**config.mk**
```make
export PLATFORM = ihp-sg13g2
export DESIGN_NAME = stall_fwd_unit
export DESIGN_NICKNAME = d
export VERILOG_FILES = /design/src/rtl/stall_fwd_unit.sv
export SDC_FILE = /design/constraint.sdc
export NUM_CORES = 1
export LEC_CHECK = 0
export ABC_CLOCK_PERIOD_IN_PS = 2100
export BUFFER_PORTS_ARGS = -buffer_cell sg13g2_buf_2
export CAP_MARGIN = 20
export CORE_AREA = 17 17 114 189
export DETAILED_ROUTE_END_ITERATION = 12
export DIE_AREA = 0 0 131 206
export SETUP_SLACK_MARGIN = 0.1
export SYNTH_ARGS = -nofsm -noshare
export SYNTH_HDL_FRONTEND = slang
export SYNTH_SLANG_ARGS = --single-unit
```
**constraint.sdc**
```tcl
create_clock -name clk -period 2.1 [get_ports clk]
set_input_delay 0.525 -clock clk [delete_from_list [all_inputs] [get_ports clk]]
set_output_delay 0.525 -clock clk [all_outputs]
set_load 0.01 [all_outputs]
```
**src/rtl/stall_fwd_unit.sv**
```systemverilog
// Hazard unit for a 5-stage pipeline: tracks E/M/W producer records, raises a
// load/use-style stall from Tuse vs Tnew and picks the youngest bypass source.
module stall_fwd_unit (
  input  logic       clk,
  input  logic       reset,
  input  logic       d_valid,
  input  logic       d_b_type,
  input  logic       d_cal_i,
  input  logic       d_cal_r,
  input  logic       d_load,
  input  logic       d_store,
  input  logic       d_jr,
  input  logic       d_jal,
  input  logic       d_ji,
  input  logic [4:0] d_rs,
  input  logic [4:0] d_rt,
  input  logic [4:0] d_rd,
  output logic       stall,
  output logic [1:0] fwd_rs_d,
  output logic [1:0] fwd_rt_d,
  output logic [1:0] fwd_rs_e,
  output logic [1:0] fwd_rt_e,
  output logic [1:0] fwd_rt_m
);

  typedef struct packed {
    logic       valid;
    logic [4:0] rs;
    logic [4:0] rt;
    logic [4:0] dst;
    logic [1:0] tnew;
  } rec_t;

  rec_t       d_rec, e_q, m_q, w_q;
  logic       rs_used, rt_used;
  logic [1:0] tuse_rs, tuse_rt;

  always_comb begin
    d_rec       = '0;
    d_rec.valid = d_valid;
    d_rec.rs    = d_rs;
    d_rec.rt    = d_rt;
    if (d_cal_r)                d_rec.dst = d_rd;
    else if (d_cal_i || d_load) d_rec.dst = d_rt;
    else if (d_jal)             d_rec.dst = 5'd31;
    if (d_load)                 d_rec.tnew = 2'd2;
    else if (d_cal_r || d_cal_i) d_rec.tnew = 2'd1;
  end

  // Branches/jumps resolve in D, so their sources are needed immediately.
  always_comb begin
    rs_used = d_b_type | d_jr | d_cal_r | d_cal_i | d_load | d_store;
    tuse_rs = (d_b_type | d_jr) ? 2'd0 : 2'd1;
    rt_used = d_b_type | d_ji | d_cal_r | d_store;
    tuse_rt = (d_b_type | d_ji) ? 2'd0 : (d_cal_r ? 2'd1 : 2'd2);
  end

  function automatic logic hit(rec_t p, logic [4:0] src);
    return p.valid && (p.dst != 5'd0) && (p.dst == src);
  endfunction

  function automatic logic hazard(rec_t p, logic used, logic [4:0] src, logic [1:0] tuse);
    return used && hit(p, src) && (tuse < p.tnew);
  endfunction

  // Youngest match wins; if it is not ready yet the stall covers it, so select 0.
  function automatic logic [1:0] fwd_sel(logic [4:0] src, rec_t e, rec_t m, rec_t w);
    if (hit(e, src)) return (e.tnew == 2'd0) ? 2'd3 : 2'd0;
    if (hit(m, src)) return (m.tnew == 2'd0) ? 2'd2 : 2'd0;
    if (hit(w, src)) return (w.tnew == 2'd0) ? 2'd1 : 2'd0;
    return 2'd0;
  endfunction

  always_comb begin
    stall = d_valid && (hazard(e_q, rs_used, d_rs, tuse_rs) || hazard(e_q, rt_used, d_rt, tuse_rt) ||
                        hazard(m_q, rs_used, d_rs, tuse_rs) || hazard(m_q, rt_used, d_rt, tuse_rt));
    fwd_rs_d = d_valid ? fwd_sel(d_rs, e_q, m_q, w_q) : 2'd0;
    fwd_rt_d = d_valid ? fwd_sel(d_rt, e_q, m_q, w_q) : 2'd0;
    fwd_rs_e = fwd_sel(e_q.rs, '0, m_q, w_q);
    fwd_rt_e = fwd_sel(e_q.rt, '0, m_q, w_q);
    fwd_rt_m = fwd_sel(m_q.rt, '0, '0, w_q);
  end

  always_ff @(posedge clk) begin
    if (reset) begin
      e_q <= '0;
      m_q <= '0;
      w_q <= '0;
    end else begin
      e_q      <= stall ? '0 : d_rec;
      m_q      <= e_q;
      m_q.tnew <= (e_q.tnew == 2'd0) ? 2'd0 : e_q.tnew - 2'd1;
      w_q      <= m_q;
      w_q.tnew <= 2'd0;
    end
  end

endmodule

```
==> impl_metrics.yaml, run 1 <==
sta:
  relSlewSlack: 0.852
  finalCritPeriodShare: 0.923
  fin_worst_skew_ps: 2.68
  drv_fanout: 0
  finalSetupViolCount: 0
  worst_slew_pin_slew_ps: 371
  rsz0062_at_grt: "yes"
  fmax_mhz: 516
  tns_ps: 0
  hold_viol_final: 0
  min_period_ps: 1940
  hold_ws_ps: 285
  slew_viol_final: 0
layout:
  final_common_cell: "buf_2"
  fin_area_sq_um: 4950
  final_cell_mix: "buf_2, tiehi, dfrbpq_1, xor2_1, xnor2_1"
  instances_no_fill: 332
  area_delta_synth_final_pct: 22.8
  num_antenna_cells: 0
  nets: 357
  final_layout_size_suffix_gt1_frac: 0.196
  post-route-util: 0.301
run:
  drv_cap: 0
grt:
  gr-usage-all-layers: 0.0459
  grt_max_degree: 9
  antenna_found_initial: 0
  grt-ovfl-total: 0
  grt_pass1_vias: 1856
  grt_pass1_wl_mm: 13.0
critical_path:
  cp_num_cells: 9
  worstPathRequired_ps: 1570
  slowest_stage: "nor4_2"
  worst_ep_arrival_time_ps: 1410
  critical_path.cell_chain: "buf_4 > xnor2_1 > nand3_1 > nor4_2 > buf_2 > nor4_1 > a21o_1 > and2_1 > buf_2"
  cp_common_cell: "buf_2"
  crit_family: "simple AND/OR/NAND/NOR gates"
  cp-start-kind: "primary input"
  slowest_delay_ps: 130
  crit_fanout: 4
  critical_path.endpoint_type: "output pin"
  crit_type: "in -> out"
  r2r_cells: 9
  timing.critical_path.buf_inv: 3
die:
  start_util: 0.245
  design.die.area_sq_um: 27000
  die_x_um: 131
  ioPinCount: 37
  row_count: 45
  core_sq_um: 16400
  tap_cells: 0
  fp.dieH_um: 206
yosys:
  syn_area_sq_um: 4030
  synth_comb_area_leader: "simple AND/OR/NAND/NOR gates"
  yosysTopAreaCellShare: 0.450
  synth-simple-area-share: 0.216
  synth-seq-cells: 37
  syn_area_per_cell_sq_um: 17.1
  synth-compound-area-share: 0.0775
  yosysSeqAreaShare: 0.450
  ys_warn_count: 1
  synthCells: 236
  synth-main-ff-cell: "dfrbpq_1"
  synth_area_leaders: "dfrbpq_1, xor2_1, xnor2_1"
  muxShareOfSynthArea: 0.00450
  synthXorXnorAreaFrac: 0.198
  synth_cell_types: 28
  yosys.area.top_type: "dfrbpq_1"
pwr:
  peakVddDrop_v: 0.00306
  p_leak_nw: 732
  p_per_area_nw_per_um2: 338
clocking:
  cts_tree: "built"
  cts_hold_buffers: 0
  cts_buffer_depth: 2
  cts.sinks: 37
  cts_max_level: 3
  path_clk_slew_ps: 30
  clk_latency_ps: 170
  cts_made_buffers: 9
  cts_root_buffer: "buf_8"
drt:
  vias_per_cell: 5.43
  ant_nets: 0
  drt_iter0_drc: 82
  routed-wl-metal3_mm: 3.40
  wl_per_cell_um: 25.6
  wl_mm: 8.51
  drc: 0
  dr_wl_metal4_um: 195
  firstDrtPassIters: 4
  wl_metal2_mm: 4.92
  vias: 1802
placement:
  dpl.hpwl_mm: 6.94
  place_area_sq_um: 4650
  gp_congestion: 0.532
  port_buffers: 35
  dp.cells: 317
hold_path:
  min_path_type: "reg -> reg"
  whs_path_depth: 1
outcome:
  status: "completed"
-- cells by family (layout without fill, tap and decap cells) --
family / count (synthesis) / count (layout)
other: 2 / 38
flip-flops: 37 / 37
buffers and inverters: 27 / 87
XOR/XNOR: 55 / 55
AND/OR/NAND/NOR: 81 / 81
multiplexers: 1 / 1
AO/OA/AOI/OAI: 33 / 33
-- area by class of cell --
cell class	instances	area, sq um
multi-input combinational	170	2030
timing repair buffer	61	526
clock inverter	3	16.3
fill	1127	11500
tie	38	276
clock buffer	9	212
sequential	37	1810
inverter	14	76.2
-- layer usage --
metal   vias to the layer above  GRT usage  part of all wire
Metal1                      977          -                 -
Metal3                       32     0.0641              0.40
Metal2                      793      0.128              0.58
Metal4                        0   0.000706             0.023
Metal5                        -          0                 0
-- repair_timing --
item	4_1_cts	5_1_grt
pin swaps	0	9
setup endpoints to repair	3	5
setup buffers	0	3
resized for setup	1	7
-- final timing paths --
path | end | start | slack [ps]
max reg2reg | e_q[0] | e_q[6] | 470
min reg2reg | m_q[17] | e_q[17] | 290
min | m_q[17] | e_q[17] | 290
max | fwd_rs_d[0] | d_rs[1] | 160
-- report_power, final --
| part | internal [mW] | switching [mW] | total [mW] |
|---|---|---|---|
| sequential | 0.989 | 0.0168 | 1.01 |
| clock | 0.318 | 0.190 | 0.508 |
| combinational | 0.0745 | 0.0852 | 0.160 |
-- flip-flops by register name, indices dropped and copies added (netlist names) --
name and count:
w_q 6, m_q 13, e_q 18
-- cells in the mapped netlist, drive strengths merged, types with 2 or more instances --
library cell / n
nand2: 2
nand3: 8
a22oi: 2
nor4: 12
o21ai: 15
nor2: 4
nand2b: 2
dfrbpq: 37
and2: 7
nor2b: 18
nand3b: 2
xor2: 30
nor3: 19
inv: 14
a21oi: 15
or4: 5
buf: 13
xnor2: 25
-- stage by stage --
step	power, mW	setup slack [ps]
finish	1.67	161
global route	1.72	68.8
CTS	1.68	118
detailed placement	1.17	71.0
global placement	1.16	93.5
floorplan	1.11	218
Power figures use the tool's default switching activity.
==> run 2: changes to the inputs <==
- PLACE_DENSITY: not set -> 0.51
- SLEW_MARGIN: not set -> 20
==> impl_metrics.yaml, run 2 (same netlist as run 1, synthesis figures left out) <==
outcome:
  status: "completed"
sta:
  tns_ps: 0
  slew_viol_final: 0
  rsz0062_at_grt: "no"
  setup_slack_ps: 159
  min_period_ps: 1940
  hold_viol_final: 0
  hold_ws_ps: 288
  relSlewSlack: 0.869
  fmax_mhz: 515
  drv_fanout: 0
  fin_worst_skew_ps: 4.59
  worst_slew_pin_slew_ps: 329
  finalSetupViolCount: 0
  finalCritPeriodShare: 0.924
die:
  row_count: 45
  design.die.area_sq_um: 27000
  ioPinCount: 37
  die_x_um: 131
  tap_cells: 0
  fp.dieH_um: 206
  core_sq_um: 16400
  start_util: 0.245
layout:
  fin_area_sq_um: 5030
  post-route-util: 0.306
  area_delta_synth_final_pct: 24.9
  top_register: "e_q"
  nets: 363
  instances_no_fill: 338
  largestRegisters: "e_q (18), m_q (13), w_q (6)"
  final_cell_mix: "tiehi, buf_2, dfrbpq_1, xor2_1, buf_1"
  num_antenna_cells: 0
  largest_register_ffs: 18
  final_layout_size_suffix_gt1_frac: 0.207
  fillCellCount: 1127
pwr:
  total_power_mw: 1.68
  power_switching_share: 0.175
  clkPwrFrac: 0.305
  p_leak_nw: 727
  combPwrFrac: 0.096
  seqPwrFrac: 0.599
  power_switching_uw: 294
  power.internal_mw: 1.39
  p_per_area_nw_per_um2: 334
  peakVddDrop_v: 0.00211
critical_path:
  worstPathRequired_ps: 1570
  crit_type: "in -> out"
  r2r-start: "m_q[3]"
  startpoint: "d_rt[2]"
  r2r_setup_slack_ps: 450
  r2r-end: "e_q[5]"
  r2r_cells: 9
  crit_fanout: 5
  cp-endpoint: "stall"
  critical_path.endpoint_type: "output pin"
  worst_ep_arrival_time_ps: 1420
  cp-start-kind: "primary input"
drt:
  wl_per_cell_um: 24.7
  ant_nets: 0
  wl_mm: 8.34
  drc: 0
  vias_per_cell: 5.16
  firstDrtPassIters: 4
  drt_iter0_drc: 74
  vias: 1744
clocking:
  clk_latency_ps: 170
  cts.sinks: 37
  cts_tree: "built"
  cts_max_level: 3
  path_clk_slew_ps: 30
  cts_root_buffer: "buf_8"
  cts_made_buffers: 9
  cts_buffer_depth: 2
grt:
  grt_pass1_vias: 1839
  antenna_found_initial: 0
  grt_max_degree: 9
  grt-ovfl-total: 0
  gr-usage-all-layers: 0.0446
  grt_pass1_wl_mm: 12.6
run:
  drv_cap: 0
placement:
  gp_congestion: 0.526
  dp.cells: 319
  place_area_sq_um: 4660
  place_worst_setup_slack_ps: 30.6
  dpl.hpwl_mm: 6.60
  port_buffers: 35
hold_path:
  min_path_type: "reg -> reg"
-- run 2: changes by cell type in the layout (fill, tap and decap cells not counted) --
| cell | previous run | this run |
|---|---|---|
| buf_1 | 21 | 27 |
| dfrbpq_1 | 36 | 33 |
| dfrbpq_2 | 1 | 4 |
| nor4_1 | 8 | 6 |
| nor4_2 | 4 | 6 |
| buf_2 | 38 | 37 |
| buf_8 | 9 | 10 |
| nor2_1 | 4 | 3 |
| nor2_2 | 0 | 1 |
| nor3_1 | 9 | 10 |
| nor3_2 | 10 | 9 |
-- run 2: worst min path at each step --
stage,startpoint,end,slack (ps),depth (start not counted)
floorplan,e_q[17],m_q[17],260,1
detailed placement,e_q[17],m_q[17],280,1
finish,e_q[17],m_q[17],290,1
CTS,e_q[17],m_q[17],290,1
global placement,e_q[17],m_q[17],270,1
global route,e_q[17],m_q[17],290,1
-- run 2: worst max-delay path: stages --
cell	delay (ps)
buf_2	100
xnor2_1	110
nand3_1	100
nor4_2	130
buf_2	140
a22oi_1	110
a21oi_2	100
buf_2	100
-- run 2: layout make-up --
class | instances | area, sq um | area share
repair buffers | 67 | 584 | 0.116
tie cells | 38 | 276 | 0.0548
flip-flops and latches | 37 | 1820 | 0.362
clock buffers | 9 | 212 | 0.0422
inverters | 14 | 76.2 | 0.0152
clock inverters | 3 | 16.3 | 0.00325
multi-input cells | 170 | 2040 | 0.407
-- run 2: per-layer routing --
layer   part of all wire  vias to the layer above  track usage  routed length [um]
Metal5                 0                        -            0                   0
Metal4            0.0097                        0            0                  81
Metal3              0.40                       14       0.0655                3360
Metal2              0.59                      740        0.120                4900
Metal1                 -                      990            -                   -
-- run 2: timing repair --
item	4_1_cts	5_1_grt
hold buffers	0	0
resized for setup	3	13
pin swaps	2	18
setup endpoints to repair	5	5
setup buffers	0	7
-- run 2: power by group through the flow --
stage	Clock [mW]	Combinational (mW)	Sequential [mW]
2_1_floorplan	0	0.103	1.01
3_3_place_gp	0	0.153	1.01
3_5_place_dp	0	0.153	1.01
4_1_cts	0.527	0.155	1.00
5_1_grt	0.553	0.178	1.01
6_report	0.512	0.162	1.01
